===== src/rtl/mod_up_counter.sv =====
// Loadable up counter with a runtime-programmable terminal value: wraps to 0 or
// holds at the limit, with a terminal-count output, a one-cycle wrap pulse and a sticky overflow flag.
module mod_up_counter #(
  parameter int WIDTH = 4
) (
  input  logic             clk,
  input  logic             reset,
  input  logic             clr_i,
  input  logic             en_i,
  input  logic             load_i,
  input  logic [WIDTH-1:0] load_val_i,
  input  logic [WIDTH-1:0] limit_i,
  input  logic             sat_mode_i,
  input  logic             ovf_clr_i,
  output logic [WIDTH-1:0] q_o,
  output logic             tc_o,
  output logic             wrap_o,
  output logic             ovf_o
);

  logic [WIDTH-1:0] q_q, q_d;
  logic             wrap_q, wrap_d;
  logic             ovf_q, ovf_d;
  logic             at_limit;
  logic             set_evt;

  // q >= limit also covers values loaded above the limit, so q+1 never overflows.
  assign at_limit = (q_q >= limit_i);

  always_comb begin
    q_d     = q_q;
    wrap_d  = 1'b0;
    set_evt = 1'b0;
    if (clr_i) begin
      q_d = '0;
    end else if (load_i) begin
      q_d = load_val_i;
    end else if (en_i) begin
      if (!at_limit) begin
        q_d = q_q + 1'b1;
      end else begin
        set_evt = 1'b1;
        if (!sat_mode_i) begin
          q_d    = '0;
          wrap_d = 1'b1;
        end
      end
    end
    // A set event on the same edge as ovf_clr leaves the flag set.
    ovf_d = set_evt | (ovf_q & ~ovf_clr_i);
  end

  always_ff @(posedge clk or posedge reset) begin
    if (reset) begin
      q_q    <= '0;
      wrap_q <= 1'b0;
      ovf_q  <= 1'b0;
    end else begin
      q_q    <= q_d;
      wrap_q <= wrap_d;
      ovf_q  <= ovf_d;
    end
  end

  assign q_o    = q_q;
  assign tc_o   = at_limit;
  assign wrap_o = wrap_q;
  assign ovf_o  = ovf_q;

endmodule


===== config.mk =====
export PLATFORM = asap7
export DESIGN_NAME = mod_up_counter
export DESIGN_NICKNAME = d
export VERILOG_FILES = /design/src/rtl/mod_up_counter.sv
export SDC_FILE = /design/constraint.sdc
export NUM_CORES = 1
export LEC_CHECK = 0
export ABC_AREA = 1
export BUFFER_PORTS_ARGS = -buffer_cell BUFx2_ASAP7_75t_R
export CELL_PAD_IN_SITES_DETAIL_PLACEMENT = 0
export CELL_PAD_IN_SITES_GLOBAL_PLACEMENT = 1
export CORE_MARGIN = 1
export CORE_UTILIZATION = 39
export CORNER = TC
export CTS_BUF_LIST = BUFx16f_ASAP7_75t_R
export DETAILED_ROUTE_END_ITERATION = 8
export PLACE_DENSITY = 0.77
export SLEW_MARGIN = 25
export SYNTH_ARGS = -nofsm -noshare
export SYNTH_HDL_FRONTEND = slang
export SYNTH_SLANG_ARGS = --single-unit

===== constraint.sdc =====
# times in ps, capacitances in fF
create_clock -name clk -period 285 [get_ports clk]
set_input_delay 28.5 -clock clk [delete_from_list [all_inputs] [get_ports clk]]
set_output_delay 28.5 -clock clk [all_outputs]
set_load 0.5 [all_outputs]

# Word level (Yosys, flattened, before mapping)
# Cells that the tools add are included.
[totals]
elab_cells = 25
ff_bits = 6
out_inout_bits = 7
inputBits = 15
[op_classes]
n_reduce_logical = 2
eq_ne = 1
n_addsub = 1
n_bitwise = 3
order_cmp = 1
mux = 14
[ops]
columns = ["op", "n"]
rows = [
  ["$mux 4", 5],
  ["$mux 1", 9],
  ["$add 4x1->4 const B", 1],
  ["$ge 4x4->1", 1],
  ["$ne 4x4->1 const B", 1],
  ["$reduce_bool 3->1", 1],
  ["$reduce_and 2->1", 1],
  ["$and 1x1->1", 1],
  ["$not 1->1", 1],
  ["$or 1x1->1", 1],
]

# Depth between registers and ports, before layout
# Gate-level depths: netlist (run 1).
[depth]
depth_word = 6
depth_mapped = 8
depth_no_buf = 8

# Worst setup path before layout (run 1)
# Ideal clock, no wire load.
[synth_path]
kind = "reg-to-reg"
start = "register q_q[3], in the netlist q_o[3]"
end = "register q_q[0], in the netlist q_o[0]"
t_required_ps = 262.2
path_buffers = 0
setup_ps = 22.8
arrival_ps = 236.0
path_stages_with_launch = 7
slack_ps = 26.2
synth_period_minus_slack_ps = 258.8
cell_sequence = "DFFASRHQNx1 > XNOR2x2 > NOR2x2 > AOI21x1 > OAI21x1 > NAND3x1 > NAND2x2"
[synth_via]
elab_chain_len = 5
elab_cells_between_ends = 7
classes_between = "order compare: 1; eq/ne: 1; mux: 4; reduce/logical: 1"
[synth_rtl]
columns = ["item", "line_no", "text"]
rows = [
  ["start: declaration", "21", "logic [WIDTH-1:0] q_q, q_d;"],
  ["start signal: assignment", "59", "q_q <= q_d;"],
  ["$ge 4x4->1 (*)", "28", "assign at_limit = (q_q >= limit_i);"],
  ["$mux 4", "39", "if (!at_limit) begin"],
  ["$mux 4", "38", "end else if (en_i) begin"],
  ["$mux 4", "36", "end else if (load_i) begin"],
  ["$mux 4", "34", "if (clr_i) begin"],
]
# Mark *: on every way between the ends. The rest lies on a longest branch, timed or not. The select of a mux whose other input is x is not followed.
# A chain may end at the register's enable or synchronous reset.

# Worst setup path in the final report (run 1)
[layout_path]
start = "register q_q[3], in the netlist q_o[3]"
end = "output port tc_o"
[layout_via]
elab_chain_len = 1
[layout_rtl]
columns = ["item", "line_no", "text"]
rows = [
  ["$ge 4x4->1", "28", ""],
  ["end: declaration", "16", "output logic tc_o,"],
]
# No other way between the ends.

==> results.md, run 1 <==
* Total grt overflow at 0
* Actual slew at the worst max-slew pin at 60.6 ps
* Arrival time worst endpoint at 231 ps
* Dpl cell area at 12.2 um2
* Startpoint Class: flip-flop
* Final hold slack at 5.37 ps
* Max Slew Vio Count at 0
* Crit-path slowest cell: DFFASRHQNx1
* Clock root cell: BUFx16f
* Cell variety after synth at 21
* Unrepaired setup endpoints after global routing: false
* Total Wirelength at 163 um
* CP peak stage delay at 77 ps
* Port Buffers at 21
* Top FF cell, synth: DFFASRHQNx1
* Final hold vios at 0
* Detailed placement HPWL at 145 um
* Antenna diode count at 0
* Post-Syn Area per Cell at 0.123 um2
* Largest net degree at the start of global routing at 9
* Vias per cell at 4.87
* Hold bufs inserted after CTS at 0
* Setup TNS at 0 ps
* M4 WL post-DR at 11 um
* Leading post-synthesis cells by cell area: DFFASRHQNx1 (24%), NAND2x1 (12%), AOI21x1 (10%)
* Crit path max fanout at 4
* Status: complete, no violations
* CTS Buffer Depth at 2
* Area leader, netlist: DFFASRHQNx1
* First-pass GRT wire length at 291 um
* Worst reg2reg startpoint: q_o[3]$_DFFE_PP0P_
* Max_cap viols at 0
* Number of global-route vias before repair at 716
* CP required at 257 ps
* Wirelength per Cell at 1.16 um
* Cell Rows at 17
* IO Count at 22
* Gate Count Post-Synth at 76
* Vias at 686
* Worst reg-to-reg setup slack at 27 ps
* Synth Cell Area at 9.36 um2
* Final setup skew at 0.607 ps
* Pwr dens at 11000 mW/mm2
* Core Box Area at 22.3 um2
* Share of the synthesized area in the top cell type at 24.3%
* Drt initial violations at 3
* Total CTS buffers at 3
* CP Capture Type: output pin
* DP Cell Count at 137
* Layout net count at 124
* Post-synthesis sequential area ratio at 24.3%
* Fraction of layout cells with a size suffix above 1 at 43.0%
* Die area at 47.6 um2
* Synth cell count leaders: INVx1 (13), NAND2x1 (13), AOI21x1 (8)
* # DRC at 0
* H-tree Lvls at 1
* Design Power at 0.146 mW
* Worst hold path class: in -> async
* M3 layer wire length in the routed design at 75 um
* Die W at 6.90 um
* Reg2reg end: q_o[1]$_DFFE_PP0P_
* Seq cells post-synth at 6
* Area growth syn-to-layout at 41.9%
* CTS clk-pin slew, worst paths at 7 ps
* Post-cts sizing count at 0
* Final setup viols at 0
* Max Clk Rate at 3860 MHz
* Leak at 10.3 nW
* Slew margin rel. at 81.1%
* Period utilization at 90.9%
* Critical Path End: tc_o
* Die Y at 6.90 um
* # clock sinks at 6
* Final min period at 259 ps
* DRT Pass-1 Iters at 3
* Initial core utilization at 42.0%
* CP Cell Sequence: XNOR2x2, NOR2x2, AOI21x1, INVx3, BUFx2
* Worst Reg2Reg Path Length in Cells at 8
* Crit path launch: q_o[3]$_DFFE_PP0P_
* Peak supply drop at 9.18 mV
* Post-synth ARST share at 100%
* YS warnings at 1
* DRT M2 WL at 61 um
* Routability cong. at 0.470
* Overall Global Routing Usage at 4.72%
* Filler-free cell count of the finished design at 141
* TritonCTS clock tree: built
* Routed Antenna Nets at 0
* Design area at 13.3 um2
* Critical path class: reg -> out
* Worst-skew pair later-pin latency at 34 ps
[through the flow]
step,utilization [%],worst slack [ps]
3_3_place_gp,54.6,17.3
5_1_grt,59.5,16.8
6_report,59.5,25.8
4_1_cts,58.9,7.59
2_1_floorplan,-,26.2
3_5_place_dp,54.6,13.8
[worst max-delay path: cells and delay by family (launching register included)]
kind / cells / cell delay, ps
AO/OA/AOI/OAI: 1 / 20
XOR/XNOR: 1 / 48
buffers and inverters: 2 / 37
flip-flops: 1 / 77
AND/OR/NAND/NOR: 1 / 13
[where the power goes]
group	switching, mW	internal (mW)	leakage (nW)
Combinational	0.0218	0.0169	7.86
Sequential	0.00175	0.0187	0.912
Clock	0.0145	0.0724	1.53
Total	0.0381	0.108	10.3
[cells by family (layout without fill, tap and decap cells)]
| logic type | after synthesis | after routing | synth area share, % |
|---|---|---|---|
| AND/OR/NAND/NOR | 35 | 35 | 43.1 |
| buffers and inverters | 17 | 43 | 9.81 |
| AO/OA/AOI/OAI | 14 | 14 | 17.1 |
| flip-flops | 6 | 6 | 24.3 |
| XOR/XNOR | 3 | 3 | 5.14 |
| other | 1 | 6 | 0.467 |
[flip-flops by register name (all words and copies together) (netlist names)]
| name | flops |
|---|---|
| wrap_o | 1 |
| q_o | 4 |
| ovf_o | 1 |
[cells in the final DEF (no fill, tap or decap)]
cell         count
AND2x2           3
INVx1           13
NOR2x1           3
INVx3            1
TIEHIx1          6
DFFASRHQNx1      6
XNOR2x2          2
NAND3x2          1
XOR2x2           1
OR2x2            2
OAI21x1          5
AO21x1           1
AND3x1           1
BUFx16f          3
BUFx6f           1
NAND2x1         13
NAND3x1          5
NAND2x2          5
INVx4            1
NOR2x2           2
AOI21x1          8
BUFx3            3
BUFx2           21
[final cells by class]
| type | count | area (um2) |
|---|---|---|
| well taps | 34 | 0.991 |
| inverters | 15 | 0.729 |
| fillers | 136 | 9.03 |
| flip-flops and latches | 6 | 2.27 |
| clock buffers | 3 | 0.962 |
| repair buffers | 25 | 1.94 |
| multi-input cells | 52 | 6.12 |
| tie cells | 6 | 0.262 |
[how the worst min path moves through the flow]
stage	from	endpoint	slack, ps	depth (start not counted)
after floorplan	reset	ovf_o$_DFF_PP0_	20	1
after global placement	reset	ovf_o$_DFF_PP0_	40	2
after detailed placement	reset	ovf_o$_DFF_PP0_	40	2
after CTS	reset	ovf_o$_DFF_PP0_	6	2
after global routing	reset	wrap_o$_DFF_PP0_	6	2
final	reset	wrap_o$_DFF_PP0_	5	2
[routing by layer]
metal	GRT usage (%)	share of wire (%)	vias to the layer above
M7	0	0	-
M4	2.57	6.7	14
M6	0	0	0
M3	8.45	46	38
M2	9.68	37	348
M1	-	-	286
M5	2.63	8.6	0
[what timing repair did]
action / in CTS / in global routing
hold endpoints to repair: 0 / 0
setup buffers: 0 / 1
endpoints found under the setup margin: 0 / 1
Power figures use the tool's default switching activity.
==> run 2, diff against run 1 <==
- PLACE_DENSITY: 0.77 -> 0.85
==> run 2 against run 1 <==
  * Utilization decreased by 0.26 points
  * First-iteration DRC count increased by 33%
  * Flip-flop and latch count unchanged
  * Largest power group unchanged
  * Fmax decreased by 5.9%
  * Highest routed layer unchanged
  * Count of clock-buffer cells in the layout unchanged
  * Sequential power about the same
  * Routed wire length increased by 9.8%
  * Via count increased by 2.8%
  * Combinational power decreased by 2%
==> results.md, run 2 (same netlist as run 1, synthesis figures left out) <==
* Arrival time worst endpoint at 247 ps (+16 ps)
* Crit path launch: q_o[3]$_DFFE_PP0P_
* Worst hold path class: in -> async
* Cell Rows at 17 (unchanged)
* # fillers at 129 (-5.1%)
* Detailed placement HPWL at 147 um (+1.9%)
* Worst-skew pair later-pin latency at 34 ps (about the same)
* Actual slew at the worst max-slew pin at 73.4 ps (+12.8 ps)
* Max Clk Rate at 3630 MHz (-5.9%)
* # DRC at 0 (unchanged)
* Leak at 10.2 nW (-1.3%)
* Clock root cell: BUFx16f
* Pwr dens at 11000 mW/mm2 (+0.38%)
* Worst reg2reg startpoint: q_o[3]$_DFFE_PP0P_
* Worst slack at placement at 13.2 ps (-0.585 ps)
* Design area at 13.2 um2 (-0.44%)
* Total Wirelength at 179 um (+9.8%)
* Die area at 47.6 um2 (unchanged)
* M2 Track Usage GR at 9.80% (+0.12 points)
* Routability cong. at 0.458 (-2.5%)
* Number of global-route vias before repair at 710 (-0.84%)
* CP Cell Sequence: XNOR2x2, NOR2x2, AOI21x1, INVx3, BUFx2
* Critical path class: reg -> out
* Final hold vios at 0 (unchanged)
* CTS Buffer Depth at 2 (unchanged)
* Port Buffers at 21 (unchanged)
* Period utilization at 96.6% (+5.7 points)
* Vias at 705 (+2.8%)
* Postcts setup bufs at 0 (unchanged)
* Total grt overflow at 0 (unchanged)
* Critical path depth at 5 (unchanged)
* Startpoint Class: flip-flop
* Filler-free cell count of the finished design at 141 (unchanged)
* Slew margin rel. at 77.1% (-4.0 points)
* Fraction of layout cells with a size suffix above 1 at 43.0% (unchanged)
* Die W at 6.90 um (unchanged)
* H-tree Lvls at 1 (unchanged)
* Post-cts sizing count at 0 (unchanged)
* TritonCTS clock tree: built
* CP peak stage delay at 76 ps (about the same)
* Routed Antenna Nets at 0 (unchanged)
* Max reg flops at 4 (unchanged)
* Most frequent cells in the layout: BUFx2 (21), INVx1 (13), NAND2x1 (13)
* Critical Path End: tc_o
* Status: complete, no violations
* Total CTS buffers at 3 (unchanged)
* Overall Global Routing Usage at 5.03% (+0.31 points)
* Unrepaired setup endpoints after global routing: false
* GRT M3 Usage at 9.88% (+1.4 points)
* Peak supply drop at 4.99 mV (-46%)
* Most common cell after layout, fill and taps aside: BUFx2
* Reg2reg end: q_o[2]$_DFFE_PP0P_
* CTS clk-pin slew, worst paths at 7 ps (about the same)
* Hold bufs inserted after CTS at 0 (unchanged)
* Core Box Area at 22.3 um2 (unchanged)
* Worst reg-to-reg setup slack at 19 ps (-8 ps)
* Initial core utilization at 42.0% (unchanged)
* Final min period at 275 ps (+16.2 ps)
* Wirelength per Cell at 1.27 um (+9.8%)
* # clock sinks at 6 (unchanged)
* IO Count at 22 (unchanged)
* Antenna diode count at 0 (unchanged)
* Busiest grt layer: M3
* Die Y at 6.90 um (unchanged)
* Final setup viols at 0 (unchanged)
* M4 global-route usage at 1.80% (-0.77 points)
* Setup TNS at 0 ps (unchanged)
* DP Cell Count at 137 (unchanged)
* CP Capture Type: output pin
* Area growth syn-to-layout at 41.3%
* Vias per cell at 5.00 (+2.8%)
* Max Slew Vio Count at 0 (unchanged)
* Crit path max fanout at 6 (+2)
* Top Family by Delay on Critical Path: flip-flops
* Final setup skew at 0.822 ps (+0.214 ps)
* First-pass GRT wire length at 303 um (+4.1%)
* Drt initial violations at 4 (+1)
* Dpl cell area at 12.2 um2 (unchanged)
* Largest net degree at the start of global routing at 9 (unchanged)
* DRT Pass-1 Iters at 2 (-1)
* CP required at 257 ps (about the same)
* Worst Path Buf+Inv at 2 (unchanged)
* Worst Reg2Reg Path Length in Cells at 6 (-2)
* Max_cap viols at 0 (unchanged)
* Layout net count at 124 (unchanged)
* Crit-path slowest cell: DFFASRHQNx1
* Worst Setup Slack, final at 9.59 ps (-16.2 ps)
==> run 2: area by class of cell <==
| type | instances | area [um2] | area share [%] |
|---|---|---|---|
| clock buffer | 3 | 0.962 | 7.28 |
| multi-input combinational | 52 | 6.12 | 46.3 |
| inverter | 15 | 0.729 | 5.51 |
| timing repair buffer | 25 | 1.88 | 14.2 |
| tie | 6 | 0.262 | 1.98 |
| tap | 34 | 0.991 | 7.50 |
| sequential | 6 | 2.27 | 17.2 |
==> run 2: worst register-to-register path: cells and delay by family (launching register included) <==
kind            cells  stage delay [ps]
compound gates      2               71
xor+xnor            1               48
flops               1               75
simple gates        3               52
==> run 2: metrics by stage <==
stage               util [%]  total power, mW  hold slack, ps
floorplan                  -           0.0481            20.0
global placement        54.6           0.0579            40.2
detailed placement      54.6           0.0582            41.4
CTS                     58.9            0.146            6.86
global route            59.3            0.150            7.26
finish                  59.3            0.146            6.23
==> run 2: how the worst min path moves through the flow <==
stage / endpoint / slack [ps] / depth (start not counted)
final: q_o[0]$_DFFE_PP0P_ / 6 / 2
after global routing: q_o[0]$_DFFE_PP0P_ / 7 / 2
after CTS: q_o[0]$_DFFE_PP0P_ / 7 / 2
after detailed placement: q_o[1]$_DFFE_PP0P_ / 41 / 2
after global placement: ovf_o$_DFF_PP0_ / 40 / 2
after floorplan: ovf_o$_DFF_PP0_ / 20 / 1
==> run 2: power by group <==
part / internal (mW) / total, mW / switching (mW)
combinational: 0.0160 / 0.0379 / 0.0219
sequential: 0.0186 / 0.0204 / 0.00175
clock: 0.0724 / 0.0876 / 0.0152
total: 0.107 / 0.146 / 0.0388
==> run 2: routing by layer <==
layer,routed length (um),up-vias
M7,0,-
M6,0,0
M5,16,0
M4,13,19
M3,86,38
M2,63,362
M1,-,286
==> run 3, diff against run 2 <==
- CORE_UTILIZATION: 39 -> 35
- PLACE_DENSITY: 0.85 -> 0.81
- clock period: 285 -> 240 ps (I/O delays scaled with it)
==> run 3 against run 2 <==
  * The run now ends with setup timing unresolved
  * Sequential power is 19% higher
  * Design area up 6.3%
  * Clock power grew 19%
  * Critical path depth grew 2
  * Die area up 8.0%
  * Total power grew 24%
  * Non-clock buffer count grew 8
  * Via count up 3.1%
  * Utilization shrank 2.9 points
  * Sequential share of layout area decreased by 1.0 points
  * Clock skew down 0.096 ps
==> results.md, run 3 (same netlist as run 1, synthesis figures left out) <==
* Status: finished, violations left
* Failing checks: setup timing
* Initial core utilization at 37.5% (-4.4 points)
* Design area at 14.1 um2 (+6.3%)
* Wirelength per Cell at 1.26 um (-0.88%)
* Total Wirelength at 190 um (+6.1%)
* IO Count at 22 (unchanged)
* Vias at 727 (+3.1%)
* # clock sinks at 6 (unchanged)
* Total grt overflow at 0 (unchanged)
* First-pass GRT wire length at 340 um (+12%)
* Final setup skew at 0.725 ps (-0.0963 ps)
* Routability cong. at 0.463 (+0.89%)
* Die W at 7.17 um (+3.9%)
* DP Cell Count at 145 (+5.8%)
* Slew margin rel. at 82.4% (+5.4 points)
* Cell Rows at 18 (+1)
* Clock root cell: BUFx16f
* Dpl cell area at 12.8 um2 (+4.8%)
* Unrepaired setup endpoints after global routing: true
* CTS clk-pin slew, worst paths at 7 ps (about the same)
* Final min period at 257 ps
* Leak at 11.5 nW (+13%)
* Max Clk Rate at 3900 MHz
* Fin util at 56.4% (-2.9 points)
* Startpoint Class: flip-flop
* Max Slew Vio Count at 0 (unchanged)
* Critical path class: reg -> reg
* # DRC at 0 (unchanged)
* Pwr dens at 12900 mW/mm2 (+17%)
* Core Box Area at 24.9 um2 (+12%)
* Worst hold path class: in -> async
* Worst reg2reg startpoint: q_o[3]$_DFFE_PP0P_
* Overall Global Routing Usage at 5.42% (+0.40 points)
* Peak supply drop at 7.96 mV (+59%)
* Largest net degree at the start of global routing at 9 (unchanged)
* Crit path launch: q_o[3]$_DFFE_PP0P_
* Fraction of layout cells with a size suffix above 1 at 47.0% (+4.0 points)
* Final hold slack at 0.612 ps (-5.61 ps)
* CP Capture Type: flip-flop
* Routed Antenna Nets at 0 (unchanged)
* DRT Pass-1 Iters at 2 (unchanged)
* TritonCTS clock tree: built
* Crit path max fanout at 4 (-2)
* Design Power at 0.181 mW (+24%)
* Die Y at 7.17 um (+3.9%)
* Vias per cell at 4.81 (-3.7%)
* Layout net count at 132 (+6.5%)
* Period utilization at 107%
* CP required at 255 ps (-2 ps)
* Max reg flops at 4 (unchanged)
* Worst slack at placement at -22.5 ps (-35.8 ps)
* Max_cap viols at 0 (unchanged)
* Detailed placement HPWL at 162 um (+10%)
* Number of global-route vias before repair at 807 (+14%)
* Worst-skew pair later-pin latency at 34 ps (about the same)
* CTS Buffer Depth at 2 (unchanged)
* Antenna diode count at 0 (unchanged)
* # fillers at 146 (+13%)
* Area growth syn-to-layout at 50.2%
* H-tree Lvls at 1 (unchanged)
* Actual slew at the worst max-slew pin at 56.2 ps (-17.2 ps)
* Filler-free cell count of the finished design at 151 (+7.1%)
* Die area at 51.4 um2 (+8.0%)
* Setup TNS at -77.9 ps (-77.9 ps)
* Final setup viols at 6 (+6)
* Arrival time worst endpoint at 272 ps (+25 ps)
* Total CTS buffers at 3 (unchanged)
* Drt initial violations at 7 (+3)
* Most common cell after layout, fill and taps aside: BUFx2
* Port Buffers at 21 (unchanged)
* Final hold vios at 0 (unchanged)
* Worst Setup Slack, final at -16.7 ps (-26.3 ps)
* Most frequent cells in the layout: BUFx2 (20), INVx1 (13), NAND2x1 (13)
==> run 3: layer usage <==
layer | routed length (um) | track usage (%)
M2 | 66 | 10.2
M3 | 100 | 11.8
M4 | 10 | 1.49
M5 | 13 | 2.79
M6 | 0 | 0
M7 | 0 | 0
==> run 3: final timing paths <==
| check | cells after the start | slack [ps] | end |
|---|---|---|---|
| worst max register to register | 7 | -17 | q_o[0]$_DFFE_PP0P_ |
| max in group asynchronous | 2 | 227 | q_o[2]$_DFFE_PP0P_ |
| worst min-delay path | 2 | 0.6 | ovf_o$_DFF_PP0_ |
| worst max-delay path | 7 | -17 | q_o[0]$_DFFE_PP0P_ |
| worst min register to register | 1 | 60 | ovf_o$_DFF_PP0_ |
| min in group clk | 2 | 3 | ovf_o$_DFF_PP0_ |
==> run 3: power breakdown <==
group | internal, mW | switching (mW) | leakage [nW]
Combinational | 0.0254 | 0.0279 | 9.10
Clock | 0.0860 | 0.0180 | 1.53
Sequential | 0.0221 | 0.00206 | 0.912
==> run 3: cell type report <==
class,instances,area (um2),area share (%)
timing repair buffer,33,2.65,18.9
tie,6,0.262,1.87
inverter,15,0.729,5.19
tap,36,1.05,7.47
clock buffer,3,0.962,6.85
sequential,6,2.27,16.2
multi-input combinational,52,6.12,43.6
==> run 3: timing repair <==
item	in CTS	in global routing
gates cloned	0	0
gates resized for setup	3	0
setup buffers	3	0
pin swaps	3	2
setup endpoints to repair	7	7
hold buffers	0	0
==> run 3: worst max-delay path, cell delays in order (launching register included) <==
cell	delay, ps
DFFASRHQNx1	74
XNOR2x2	46
NOR2x2	13
AOI21x1	15
BUFx3	23
OAI21x1	29
NAND3x1	22
NAND2x2	14
